===== config.mk =====
export PLATFORM = ihp-sg13g2
export DESIGN_NAME = msi_requester_fsm_flat
export DESIGN_NICKNAME = d
export VERILOG_FILES = /design/src/rtl/msi_requester_fsm_if.sv /design/src/rtl/msi_requester_fsm.sv /design/src/flat_wrapper.sv
export SDC_FILE = /design/constraint.sdc
export NUM_CORES = 1
export LEC_CHECK = 0
export BUFFER_PORTS_ARGS = -buffer_cell sg13g2_buf_4
export CAP_MARGIN = 20
export CORE_AREA = 18 18 81 84
export CTS_CLUSTER_SIZE = 6
export DETAILED_ROUTE_END_ITERATION = 12
export DIE_AREA = 0 0 99 102
export GPL_TIMING_DRIVEN = 0
export HOLD_SLACK_MARGIN = 0.02
export PLACE_DENSITY = 0.76
export SLEW_MARGIN = 40
export SYNTH_ARGS = -nofsm -noshare
export SYNTH_HDL_FRONTEND = slang
export SYNTH_SLANG_ARGS = --single-unit
export TNS_END_PERCENT = 50

===== constraint.sdc =====
create_clock -name clock -period 2.1 [get_ports clock]
set_input_delay 0.105 -clock clock [delete_from_list [all_inputs] [get_ports clock]]
set_output_delay 0.105 -clock clock [all_outputs]
set_load 0.05 [all_outputs]

===== src/rtl/msi_requester_fsm_if.sv =====
// msi_requester_fsm_if
//   Groups the CPU-side request/response signals and the snooping-bus
//   signals of the MSI requester controller.
//   master : the requester controller (drives cpu_ready/erro, bus_*, novo_estado,
//            estado_we, busy; samples CPU request, bus_gnt, bus_done, estado_linha)
//   slave  : the environment (CPU, bus arbiter, cache state array)
//
// Handshakes:
//   CPU   : cpu_valid is only looked at while the controller is idle (busy = 0);
//           the request completes with a one-cycle cpu_ready pulse, with erro
//           qualifying it as a timeout abort.
//   Bus   : bus_req stays high from arbitration until bus_done; bus_gnt is only
//           acted on while arbitrating; bus_valid/bus_op/writeback are stable
//           until bus_done, which is ignored when no transaction is on the bus.
interface msi_requester_fsm_if;
  logic       cpu_valid;
  logic       cpu_write;
  logic       cpu_hit;
  logic [1:0] estado_linha;
  logic       cpu_ready;
  logic       erro;
  logic       bus_req;
  logic       bus_gnt;
  logic       bus_valid;
  logic [1:0] bus_op;
  logic       writeback;
  logic       bus_done;
  logic [1:0] novo_estado;
  logic       estado_we;
  logic       busy;

  modport master (
    input  cpu_valid, cpu_write, cpu_hit, estado_linha, bus_gnt, bus_done,
    output cpu_ready, erro, bus_req, bus_valid, bus_op, writeback,
           novo_estado, estado_we, busy
  );

  modport slave (
    output cpu_valid, cpu_write, cpu_hit, estado_linha, bus_gnt, bus_done,
    input  cpu_ready, erro, bus_req, bus_valid, bus_op, writeback,
           novo_estado, estado_we, busy
  );
endinterface


===== src/rtl/msi_requester_fsm.sv =====
// msi_requester_fsm
//   Processor-side MSI coherence controller for one cache. Converts CPU
//   read/write requests into bus read-miss / write-miss / invalidate
//   transactions, writing back a dirty victim first when needed, then commits
//   the new line state (00 I, 01 S, 10 M) to the cache state array.
// Ports:
//   clock     : rising-edge clock
//   reset_n   : asynchronous active-low reset
//   bus       : msi_requester_fsm_if.master (CPU request/response + bus)
//   state_dbg : current FSM state (IDLE 0, WB_ARB 1, WB_BUS 2, ARB 3, BUS 4, DONE 5)
// Parameters:
//   MAX_WAIT  : cycles allowed waiting for bus_gnt before abort; 0 = no timeout
//   WAIT_W    : wait counter width, 2**WAIT_W > MAX_WAIT
module msi_requester_fsm #(
  parameter int MAX_WAIT = 255,
  parameter int WAIT_W   = 8
) (
  input  logic                clock,
  input  logic                reset_n,
  msi_requester_fsm_if.master bus,
  output logic [2:0]          state_dbg
);

  typedef enum logic [2:0] {
    S_IDLE   = 3'd0,
    S_WB_ARB = 3'd1,
    S_WB_BUS = 3'd2,
    S_ARB    = 3'd3,
    S_BUS    = 3'd4,
    S_DONE   = 3'd5
  } state_t;

  localparam logic [1:0] LS_I = 2'b00;
  localparam logic [1:0] LS_S = 2'b01;
  localparam logic [1:0] LS_M = 2'b10;

  localparam logic [1:0] OP_WB  = 2'b00;
  localparam logic [1:0] OP_RD  = 2'b01;
  localparam logic [1:0] OP_WR  = 2'b10;
  localparam logic [1:0] OP_INV = 2'b11;

  // The abort fires on the last permitted wait cycle, so the counter only
  // ever has to hold MAX_WAIT-1.
  localparam logic [WAIT_W-1:0] WAIT_LAST  = WAIT_W'(MAX_WAIT - 1);
  localparam bit                TIMEOUT_EN = (MAX_WAIT != 0);

  state_t            state_q, state_d;
  logic [1:0]        op_q, op_d;
  logic [1:0]        target_q, target_d;
  logic              need_bus_q, need_bus_d;
  logic              erro_q, erro_d;
  logic [WAIT_W-1:0] wait_q, wait_d;

  logic line_hit;
  logic timeout;

  // A tag match on an Invalid line is a miss.
  assign line_hit = bus.cpu_hit && (bus.estado_linha != LS_I);
  // Grant wins over a timeout reached in the same cycle.
  assign timeout  = TIMEOUT_EN && (wait_q == WAIT_LAST) && !bus.bus_gnt;

  // State register
  always_ff @(posedge clock or negedge reset_n) begin
    if (!reset_n) begin
      state_q    <= S_IDLE;
      op_q       <= OP_WB;
      target_q   <= LS_I;
      need_bus_q <= 1'b0;
      erro_q     <= 1'b0;
      wait_q     <= '0;
    end else begin
      state_q    <= state_d;
      op_q       <= op_d;
      target_q   <= target_d;
      need_bus_q <= need_bus_d;
      erro_q     <= erro_d;
      wait_q     <= wait_d;
    end
  end

  // Next-state logic
  always_comb begin
    state_d    = state_q;
    op_d       = op_q;
    target_d   = target_q;
    need_bus_d = need_bus_q;
    erro_d     = erro_q;
    wait_d     = '0;
    case (state_q)
      S_IDLE: begin
        if (bus.cpu_valid) begin
          erro_d = 1'b0;
          if (line_hit && !bus.cpu_write) begin
            need_bus_d = 1'b0;
            state_d    = S_DONE;
          end else if (line_hit && bus.estado_linha == LS_M) begin
            need_bus_d = 1'b0;
            state_d    = S_DONE;
          end else if (line_hit) begin
            // Write to a Shared line: upgrade via invalidate.
            need_bus_d = 1'b1;
            op_d       = OP_INV;
            target_d   = LS_M;
            state_d    = S_ARB;
          end else begin
            need_bus_d = 1'b1;
            op_d       = bus.cpu_write ? OP_WR : OP_RD;
            target_d   = bus.cpu_write ? LS_M : LS_S;
            // Only a tag-mismatched Modified line is a dirty victim.
            state_d    = (!bus.cpu_hit && bus.estado_linha == LS_M) ? S_WB_ARB : S_ARB;
          end
        end
      end
      S_WB_ARB: begin
        if (bus.bus_gnt) begin
          state_d = S_WB_BUS;
        end else if (timeout) begin
          erro_d  = 1'b1;
          state_d = S_DONE;
        end else begin
          wait_d = wait_q + 1'b1;
        end
      end
      S_WB_BUS: begin
        if (bus.bus_done) state_d = S_ARB;
      end
      S_ARB: begin
        // Snoop side invalidated our Shared copy while we waited: the
        // upgrade must now fetch the line as a full write miss.
        if (op_q == OP_INV && bus.estado_linha == LS_I) op_d = OP_WR;
        if (bus.bus_gnt) begin
          state_d = S_BUS;
        end else if (timeout) begin
          erro_d  = 1'b1;
          state_d = S_DONE;
        end else begin
          wait_d = wait_q + 1'b1;
        end
      end
      S_BUS: begin
        if (bus.bus_done) state_d = S_DONE;
      end
      S_DONE: begin
        state_d = S_IDLE;
      end
      default: begin
        state_d = S_IDLE;
      end
    endcase
  end

  // Moore output decode
  always_comb begin
    bus.cpu_ready   = 1'b0;
    bus.erro        = 1'b0;
    bus.bus_req     = 1'b0;
    bus.bus_valid   = 1'b0;
    bus.bus_op      = OP_WB;
    bus.writeback   = 1'b0;
    bus.novo_estado = LS_I;
    bus.estado_we   = 1'b0;
    bus.busy        = (state_q != S_IDLE);
    state_dbg       = state_q;
    case (state_q)
      S_WB_ARB: bus.bus_req = 1'b1;
      S_WB_BUS: begin
        bus.bus_req   = 1'b1;
        bus.bus_valid = 1'b1;
        bus.bus_op    = OP_WB;
        bus.writeback = 1'b1;
      end
      S_ARB: bus.bus_req = 1'b1;
      S_BUS: begin
        bus.bus_req   = 1'b1;
        bus.bus_valid = 1'b1;
        bus.bus_op    = op_q;
      end
      S_DONE: begin
        bus.cpu_ready = 1'b1;
        bus.erro      = erro_q;
        if (need_bus_q && !erro_q) begin
          bus.estado_we   = 1'b1;
          bus.novo_estado = target_q;
        end
      end
      default: ;
    endcase
  end

endmodule


===== src/flat_wrapper.sv =====
// flat-port wrapper written by rule: the top's interface ports become plain ports
module msi_requester_fsm_flat 
#(
  parameter int MAX_WAIT = 255,
  parameter int WAIT_W   = 8
)
  (clock, reset_n, state_dbg, bus_cpu_valid, bus_cpu_write, bus_cpu_hit, bus_estado_linha, bus_bus_gnt, bus_bus_done, bus_cpu_ready, bus_erro, bus_bus_req, bus_bus_valid, bus_bus_op, bus_writeback, bus_novo_estado, bus_estado_we, bus_busy);
  msi_requester_fsm_if bus_i ();
  input  logic clock;
  input  logic reset_n;
  output logic [2:0] state_dbg;
  input wire logic [$bits(bus_i.cpu_valid)-1:0] bus_cpu_valid;
  input wire logic [$bits(bus_i.cpu_write)-1:0] bus_cpu_write;
  input wire logic [$bits(bus_i.cpu_hit)-1:0] bus_cpu_hit;
  input wire logic [$bits(bus_i.estado_linha)-1:0] bus_estado_linha;
  input wire logic [$bits(bus_i.bus_gnt)-1:0] bus_bus_gnt;
  input wire logic [$bits(bus_i.bus_done)-1:0] bus_bus_done;
  output wire logic [$bits(bus_i.cpu_ready)-1:0] bus_cpu_ready;
  output wire logic [$bits(bus_i.erro)-1:0] bus_erro;
  output wire logic [$bits(bus_i.bus_req)-1:0] bus_bus_req;
  output wire logic [$bits(bus_i.bus_valid)-1:0] bus_bus_valid;
  output wire logic [$bits(bus_i.bus_op)-1:0] bus_bus_op;
  output wire logic [$bits(bus_i.writeback)-1:0] bus_writeback;
  output wire logic [$bits(bus_i.novo_estado)-1:0] bus_novo_estado;
  output wire logic [$bits(bus_i.estado_we)-1:0] bus_estado_we;
  output wire logic [$bits(bus_i.busy)-1:0] bus_busy;
  assign bus_i.cpu_valid = bus_cpu_valid;
  assign bus_i.cpu_write = bus_cpu_write;
  assign bus_i.cpu_hit = bus_cpu_hit;
  assign bus_i.estado_linha = bus_estado_linha;
  assign bus_i.bus_gnt = bus_bus_gnt;
  assign bus_i.bus_done = bus_bus_done;
  assign bus_cpu_ready = bus_i.cpu_ready;
  assign bus_erro = bus_i.erro;
  assign bus_bus_req = bus_i.bus_req;
  assign bus_bus_valid = bus_i.bus_valid;
  assign bus_bus_op = bus_i.bus_op;
  assign bus_writeback = bus_i.writeback;
  assign bus_novo_estado = bus_i.novo_estado;
  assign bus_estado_we = bus_i.estado_we;
  assign bus_busy = bus_i.busy;
  msi_requester_fsm #(.MAX_WAIT(MAX_WAIT), .WAIT_W(WAIT_W)) u_core (.clock(clock), .reset_n(reset_n), .bus(bus_i), .state_dbg(state_dbg));
endmodule

==> results of run 1 <==
final cells by class:
class,instances,area [um2]
Fill cell,229,1670
Multi-Input combinational cell,106,1030
Sequential cell,17,833
Timing Repair Buffer,27,356
Clock buffer,5,45.4
Buffer,4,32.7
Inverter,6,32.7
Clock inverter,3,16.3
cell families (layout without fill, tap and decap cells):
family,after synthesis,in the layout,synth area share
AO/OA/AOI/OAI,21,21,0.111
multiplexers,1,1,0.00942
XOR/XNOR,8,8,0.0603
buffers and inverters,10,45,0.0339
flip-flops,17,17,0.432
AND/OR/NAND/NOR,76,76,0.353
worst paths after layout:
kind | start | endpoint | slack, ps | cells past startpoint
setup / recovery | u_core.state_dbg[2] | bus_novo_estado[0] | 730 | 6
hold / removal | reset_n | u_core.wait_q[2] | 100 | 1
setup reg to reg | u_core.state_dbg[2] | u_core.state_dbg[2] | 930 | 6
hold reg to reg | u_core.erro_q | u_core.erro_q | 320 | 2
max in group asynchronous | reset_n | u_core.wait_q[1] | 1450 | 3
min in group clock | bus_cpu_write | u_core.op_q[1] | 100 | 3
power breakdown:
part,internal [mW],switching (mW)
sequential,0.535,0.0531
clock,0.0517,0.0794
combinational,0.219,0.317
total,0.806,0.450
per-layer routing:
layer | GRT usage | share of wire
Metal5 | 0 | 0
Metal2 | 0.140 | 0.54
Metal4 | 0 | 0.019
Metal3 | 0.0862 | 0.44
cells in the mapped netlist (all sizes together):
cell type	n	share of area
a21o	4	0.026
a21oi	9	0.042
a221oi	1	0.0075
a22oi	2	0.011
and2	12	0.056
and3	1	0.0066
buf	4	0.017
dfrbpq	17	0.43
inv	6	0.017
mux2	1	0.0094
nand2	8	0.030
nand2b	3	0.017
nand3	7	0.033
nand3b	1	0.0066
nand4	4	0.023
nor2	22	0.083
nor2b	5	0.024
nor3	5	0.027
nor4	4	0.028
o21ai	5	0.024
or2	4	0.019
xnor2	4	0.030
xor2	4	0.030
stage by stage:
step | hold slack, ps | total power, mW
6_report | 96.8 | 1.26
5_1_grt | 73.2 | 1.33
4_1_cts | 90.9 | 1.26
3_5_place_dp | 285 | 1.13
3_3_place_gp | 290 | 1.11
2_1_floorplan | 202 | 0.946
sequential cells by signal, summed over array words and instances (netlist names):
signal,count
u_core.wait_q,8
u_core.target_q,2
u_core.need_bus_q,1
u_core.state_dbg,3
u_core.erro_q,1
u_core.op_q,2
critical path, stage by stage (launching register included):
cell and delay, ps:
dfrbpq_1 240, buf_2 110, buf_1 160, and2_1 160, and3_1 160, and2_1 100, buf_4 120
==> flow_summary.json, run 1 <==
{
  "cts_tree": "built",
  "fmax_mhz": 731,
  "coreArea_um2": 4010,
  "grt_pass1_wl_um": 6130,
  "route.metal3.wl_um": 1610,
  "startpoint_type": "register",
  "grt_pass1_vias": 1034,
  "period_needed_ps": 1370,
  "clock-sinks": 17,
  "final_cell_area_um2": 2340,
  "layout.cells.non_filler": 168,
  "hold_class": "primary input to async pin",
  "fin_ws_ps": 731,
  "slew_headroom": 0.909,
  "cts_made_buffers": 5,
  "num_rows": 17,
  "die_x_um": 99,
  "p_per_area_nw_per_um2": 536,
  "dp_hpwl_um": 2920,
  "initial_utilization": 0.481,
  "drv_slew": 0,
  "dp_cells": 160,
  "critPathKind": "register to output port",
  "drt_iter0_markers": 46,
  "fanout_violations": 0,
  "worst-path-max-fanout": 8,
  "grt_antenna_before_repair": 0,
  "max-cap-violations": 0,
  "syn-cell-area_um2": 1930,
  "cp.required_ps": 2000,
  "utilization": 0.585,
  "cp-end-kind": "output port",
  "worstPathArrival_ps": 1260,
  "ctsHoldBuffers": 0,
  "p_leak_nw": 114,
  "status": "finished, final reports clean",
  "portBuffers": 22,
  "metal4_length_um": 70,
  "root_buffer": "buf_2",
  "ys_seq_area_frac": 0.432,
  "drc_errors": 0,
  "grt_use_total": 0.0553,
  "diodes": 0,
  "cts_setup_buffers": 0,
  "num_vias": 1023,
  "vdd_ir_drop_max_mv": 6.23,
  "finalHoldViolations": 0,
  "ys_ff_latch": 17,
  "fin_crit_sh": 0.652,
  "syn-mean-instance-area_um2": 14.5,
  "nWellTaps": 0,
  "synth_cell_types": 27,
  "tns_ps": 0,
  "die_height_um": 102,
  "grt-ovfl-total": 0,
  "setup_viol": 0,
  "clkTransAtPathRegs_ps": 70,
  "clk_latency_ps": 200,
  "ant_nets": 0,
  "cts_buffer_depth": 2,
  "synth_cells": 133,
  "wire_per_inst_um": 21.7,
  "io_pins": 23,
  "area_growth_pct": 21.7,
  "clock_skew_ps": 16.5,
  "metal2_length_um": 1970,
  "synth_warnings": 1,
  "htree_levels": 2,
  "worst_pin_slew_ps": 229,
  "grt_max_degree": 9,
  "cts_resized": 0,
  "die_area_um2": 10100,
  "synth_nets": 142,
  "dpl_cell_area_um2": 2280,
  "viasPerCell": 6.09,
  "final_cell_mix": "nor2_1, buf_4, dfrbpq_1",
  "wirelength_um": 3650,
  "dp_slack_ps": 968,
  "nets": 176,
  "drive_above_1_share": 0.190,
  "firstDrtPassIters": 4,
  "place.gp.congestion": 0.502,
  "rsz0062_at_grt": "no"
}
Note: power is estimated with default switching activity, not from simulation.
==> run 2, diff against run 1 <==
==> constraint.sdc (replaced) <==
create_clock -name clock -period 1.3 [get_ports clock]
set_input_delay 0.065 -clock clock [delete_from_list [all_inputs] [get_ports clock]]
set_output_delay 0.065 -clock clock [all_outputs]
set_load 0.05 [all_outputs]
==> run 2 against run 1 <==
Effect of this change:
- sequential power grew 63%
- global-route usage grew 0.17 points
- clock power grew 61%
- die area is the same
- sequential share of layout area shrank 0.58 points
- utilization grew 1.4 points
- critical endpoint is now bus_novo_estado[1]
- highest routed layer unchanged
==> flow_summary.json, run 2 (synthesis results as in run 1) <==
{
  "status": "finished, final reports clean",
  "htree_levels": 2,
  "dp_cells": 160,
  "worst-path-max-fanout": 8,
  "root_buffer": "buf_2",
  "die_x_um": 99,
  "num_rows": 17,
  "worst_pin_slew_ps": 233,
  "fin_crit_sh": 0.909,
  "grt_pass1_wl_um": 6260,
  "die_height_um": 102,
  "grt_use_total": 0.0569,
  "grt_antenna_before_repair": 0,
  "worstPathArrival_ps": 1120,
  "cp.required_ps": 1240,
  "largest_reg_flops": 8,
  "utilization": 0.598,
  "startpoint_type": "register",
  "wire_per_inst_um": 22.2,
  "cts_buffer_depth": 2,
  "rsz0062_at_grt": "no",
  "area_growth_pct": 24.5,
  "clock_skew_ps": 4.70,
  "setup_viol": 0,
  "slew_headroom": 0.907,
  "grt-ovfl-total": 0,
  "nets": 179,
  "layout.cells.non_filler": 171,
  "nWellTaps": 0,
  "tns_ps": 0,
  "wirelength_um": 3790,
  "coreArea_um2": 4010,
  "critPathMaxStageDelay_ps": 200,
  "firstDrtPassIters": 4,
  "period_needed_ps": 1180,
  "clkTransAtPathRegs_ps": 60,
  "critPathBufInv": 3,
  "cts_tree": "built",
  "crit_chain": "buf_2, buf_4, and2_2, and3_2, and2_2, buf_4",
  "clk_latency_ps": 200,
  "max-cap-violations": 0,
  "cts_made_buffers": 5,
  "drive_above_1_share": 0.246,
  "place.gp.congestion": 0.493,
  "final_cell_mix": "buf_4, nor2_1, dfrbpq_1",
  "cp_slowest_cell": "dfrbpq_2",
  "fanout_violations": 0,
  "ant_nets": 0,
  "drv_slew": 0,
  "top_register": "u_core.wait_q",
  "viasPerCell": 6.16,
  "diodes": 0,
  "io_pins": 23,
  "crit_family": "simple AND/OR/NAND/NOR gates",
  "fmax_mhz": 846,
  "dp_hpwl_um": 2900,
  "p_per_area_nw_per_um2": 862,
  "drt_iter0_markers": 73,
  "initial_utilization": 0.481,
  "die_area_um2": 10100,
  "clock-sinks": 17,
  "hold_class": "primary input to register",
  "vdd_ir_drop_max_mv": 8.32,
  "critPathKind": "register to output port",
  "num_vias": 1053,
  "p_leak_nw": 115,
  "grt_pass1_vias": 1033,
  "portBuffers": 22,
  "grt_max_degree": 9,
  "layout_commonest_cell": "buf_4",
  "finalHoldViolations": 0,
  "drc_errors": 0,
  "cp-end-kind": "output port"
}
## run 2: cell count changes in the layout (fill, tap and decap cells not counted), moves of 3 or more
cell,previous run,this run
and2_2,0,3
dfrbpq_1,17,14
and2_1,12,9
dfrbpq_2,0,3
## run 2: report_power, final
part           internal, mW  switching, mW  total, mW
Sequential            0.873         0.0839      0.957
Combinational         0.376          0.524      0.900
Clock                0.0833          0.128      0.211
## run 2: per-layer routing
metal   GRT usage  vias to the layer above  wire, um
Metal1          -                      540         -
Metal2      0.148                      478      1950
Metal3     0.0847                       35      1660
Metal4    0.00188                        0       178
Metal5          0                        -         0
## run 2: area by class of cell
class,instances,area (um2)
plain buffers,4,32.7
clock buffers,5,45.4
clock inverters,3,16.3
fillers,212,1610
inverters,6,32.7
multi-input cells,106,1040
flip-flops and latches,17,838
repair buffers,30,396
## run 2: repair_timing
| action | CTS | global route |
|---|---|---|
| setup buffers | 0 | 2 |
| resized for setup | 2 | 5 |
| hold endpoints to repair | 0 | 1 |
| hold buffers | 0 | 1 |
| pin swaps | 0 | 0 |
| setup endpoints to repair | 2 | 4 |
## run 2: per-stage QoR
stage          setup WS [ps]  area, um2  total power, mW  hold slack [ps]
6_report                 118       2400             2.07             41.7
5_1_grt                 15.8       2400             2.19             31.3
4_1_cts                 37.0       2350             2.04             37.0
3_5_place_dp             156       2290             1.83              245
3_3_place_gp             237       2250             1.79              248
2_1_floorplan           38.0       1930             1.53              162
## run 2: path summary, 6_finish.rpt
| path | start | end | slack [ps] | cells past startpoint |
|---|---|---|---|---|
| max | u_core.state_dbg[2] | bus_novo_estado[1] | 120 | 6 |
| min | bus_cpu_write | u_core.target_q[1] | 40 | 3 |
| max reg2reg | u_core.wait_q[1] | u_core.state_dbg[2] | 220 | 4 |
| min reg2reg | u_core.wait_q[7] | u_core.wait_q[7] | 310 | 2 |
| max in group asynchronous | reset_n | u_core.wait_q[0] | 590 | 3 |
| min in group asynchronous | reset_n | u_core.wait_q[2] | 410 | 2 |
## run 2: worst reg2reg max path, stage by stage (launching register included)
cell	delay, ps
dfrbpq_1	240
nand4_1	220
nor4_2	240
a221oi_1	150
a22oi_1	110
==> run 3, diff against run 2 <==
--- a/config.mk
+++ b/config.mk
@@ -7,13 +7,12 @@
 export LEC_CHECK = 0
 export BUFFER_PORTS_ARGS = -buffer_cell sg13g2_buf_4
 export CAP_MARGIN = 20
-export CORE_AREA = 18 18 81 84
+export CORE_UTILIZATION = 50
 export CTS_CLUSTER_SIZE = 6
 export DETAILED_ROUTE_END_ITERATION = 12
-export DIE_AREA = 0 0 99 102
 export GPL_TIMING_DRIVEN = 0
 export HOLD_SLACK_MARGIN = 0.02
-export PLACE_DENSITY = 0.76
+export PLACE_DENSITY = 0.8
 export SLEW_MARGIN = 40
 export SYNTH_ARGS = -nofsm -noshare
 export SYNTH_HDL_FRONTEND = slang
==> constraint.sdc (replaced) <==
create_clock -name clock -period 1.01 [get_ports clock]
set_input_delay 0.0505 -clock clock [delete_from_list [all_inputs] [get_ports clock]]
set_output_delay 0.0505 -clock clock [all_outputs]
set_load 0.05 [all_outputs]
==> run 3 against run 2 <==
Effect of this change:
- the run now ends with negative setup slack unresolved
- global-route usage increased by 0.55 points
- worst hold slack improved by 3.1 ps
- critical path depth increased by 1
- register-to-register slack got worse by 330 ps
- total power increased by 51%
- sequential power increased by 30%
- largest cell class unchanged
- highest routed layer unchanged
==> flow_summary.json, run 3 (synthesis results as in run 1) <==
{
  "status": "finished, violations left",
  "violations": "negative setup slack",
  "p_per_area_nw_per_um2": 1140,
  "total_power_mw": 3.12,
  "nWellTaps": 0,
  "fin_crit_sh": 1.11,
  "place.gp.congestion": 0.489,
  "ant_nets": 0,
  "fanout_violations": 0,
  "clock-sinks": 17,
  "period_needed_ps": 1120,
  "top_register": "u_core.wait_q",
  "num_vias": 1194,
  "die_area_um2": 9420,
  "wirelength_um": 4750,
  "largest_reg_flops": 8,
  "p_leak_nw": 83.4,
  "drv_slew": 0,
  "clkTransAtPathRegs_ps": 60,
  "fmax_mhz": 894,
  "cts_tree": "built",
  "p_clk_frac": 0.084,
  "crit_chain": "buf_8, buf_16, buf_1, or2_1, nor2_1, a221oi_1, a22oi_1",
  "clk_latency_ps": 180,
  "drt_iter0_markers": 132,
  "cp-startpoint": "u_core.state_dbg[1]",
  "diodes": 0,
  "worst_pin_slew_ps": 246,
  "timing.rr.end": "u_core.state_dbg[2]",
  "dpl_cell_area_um2": 2310,
  "grt_max_degree": 9,
  "hold_class": "primary input to register",
  "viasPerCell": 6.25,
  "die_x_um": 97.1,
  "grt-ovfl-total": 0,
  "wire_per_inst_um": 24.8,
  "max-cap-violations": 0,
  "seqPwrFrac": 0.397,
  "metal4_length_um": 513,
  "num_rows": 16,
  "r2r_slack_ps": -110,
  "setup_viol": 6,
  "nets": 199,
  "metal2_length_um": 2580,
  "clock_skew_ps": 5.36,
  "dp_hpwl_um": 2910,
  "vdd_ir_drop_max_mv": 10.8,
  "initial_utilization": 0.519,
  "num-fill-cells": 168,
  "grt_use_total": 0.0624,
  "fin_ws_ps": -109,
  "worstRegToRegCells": 7,
  "switching_share": 0.348,
  "grt_pass1_vias": 1060,
  "finalHoldViolations": 0,
  "critPathBufInv": 3,
  "drive_above_1_share": 0.319,
  "coreArea_um2": 3720,
  "portBuffers": 22,
  "p_int_mw": 2.04,
  "die_height_um": 97.1,
  "cts_made_buffers": 5,
  "power_frac_comb": 0.519,
  "worst-path-max-fanout": 6,
  "cp_slowest_cell": "dfrbpq_2",
  "final_cell_area_um2": 2750,
  "firstDrtPassIters": 4,
  "critPathMaxStageDelay_ps": 230,
  "route.metal3.wl_um": 1660,
  "area_growth_pct": 42.6,
  "worstPathArrival_ps": 1170,
  "io_pins": 23,
  "rsz0062_at_grt": "yes",
  "layout_commonest_cell": "buf_1",
  "dp_slack_ps": -71.0,
  "dp_cells": 160,
  "endpoint": "u_core.state_dbg[2]",
  "power.net_switching_mw": 1.09,
  "drc_errors": 0,
  "path_depth": 7,
  "cp-end-kind": "register",
  "whs_ps": 44.8,
  "cp.required_ps": 1070,
  "critPathKind": "register to register",
  "slew_headroom": 0.902,
  "crit_family": "compound AO/OA/AOI/OAI gates",
  "htree_levels": 2,
  "startpoint_type": "register",
  "tns_ps": -221,
  "root_buffer": "buf_2",
  "final_cell_mix": "buf_1, nor2_1, buf_4",
  "utilization": 0.739,
  "layout.cells.non_filler": 191,
  "reg2reg_from": "u_core.state_dbg[1]",
  "cts_buffer_depth": 2,
  "grt_antenna_before_repair": 0,
  "grt_pass1_wl_um": 6470
}
==> run 3: cell types whose count changed in the layout (fill, tap and decap cells not counted), sizes merged <==
| cell | before | now |
|---|---|---|
| buf | 38 | 59 |
| dlygate4sd3 | 1 | 0 |
==> run 3: per-layer routing <==
metal | vias to the layer above | GRT usage | part of all wire
Metal1 | 583 | - | -
Metal4 | 0 | 0 | 0.11
Metal3 | 81 | 0.0804 | 0.35
Metal5 | - | 0 | 0
Metal2 | 530 | 0.183 | 0.54
==> run 3: cell type report <==
class	instances	area, um2	area share
plain buffers	4	79.8	0.0291
multi-input cells	106	1090	0.395
clock buffers	5	45.4	0.0165
clock inverters	3	16.3	0.00594
inverters	6	32.7	0.0119
repair buffers	50	642	0.234
flip-flops and latches	17	846	0.308
==> run 3: how the worst min path moves through the flow <==
| stage | startpoint | to | slack, ps | cells past startpoint |
|---|---|---|---|---|
| after detailed placement | reset_n | u_core.wait_q[2] | 230 | 1 |
| after floorplan | reset_n | u_core.erro_q | 150 | 0 |
| after global placement | bus_cpu_write | u_core.op_q[1] | 230 | 3 |
| after CTS | bus_cpu_write | u_core.op_q[1] | 40 | 3 |
| after global routing | reset_n | u_core.wait_q[4] | 20 | 1 |
| final | bus_cpu_write | u_core.op_q[1] | 40 | 3 |
==> run 3: tightest hold or removal path, cell delays in order <==
cell,delay (ps)
buf_4,70
a21oi_1,40
nor3_1,30
==> run 3: what timing repair did <==
item	CTS	global route
pin swaps	7	12
setup buffers	8	15
resized for setup	21	14
endpoints found under the setup margin	16	20
hold endpoints to repair	0	0
hold buffers	0	0
==> run 3: power by group through the flow <==
stage	clock (mW)	sequential (mW)	combinational [mW]
after floorplan	0	1.31	0.690
after global placement	0	1.25	1.09
after detailed placement	0	1.25	1.13
after CTS	0.264	1.23	1.29
after global routing	0.303	1.26	1.72
final	0.262	1.24	1.62
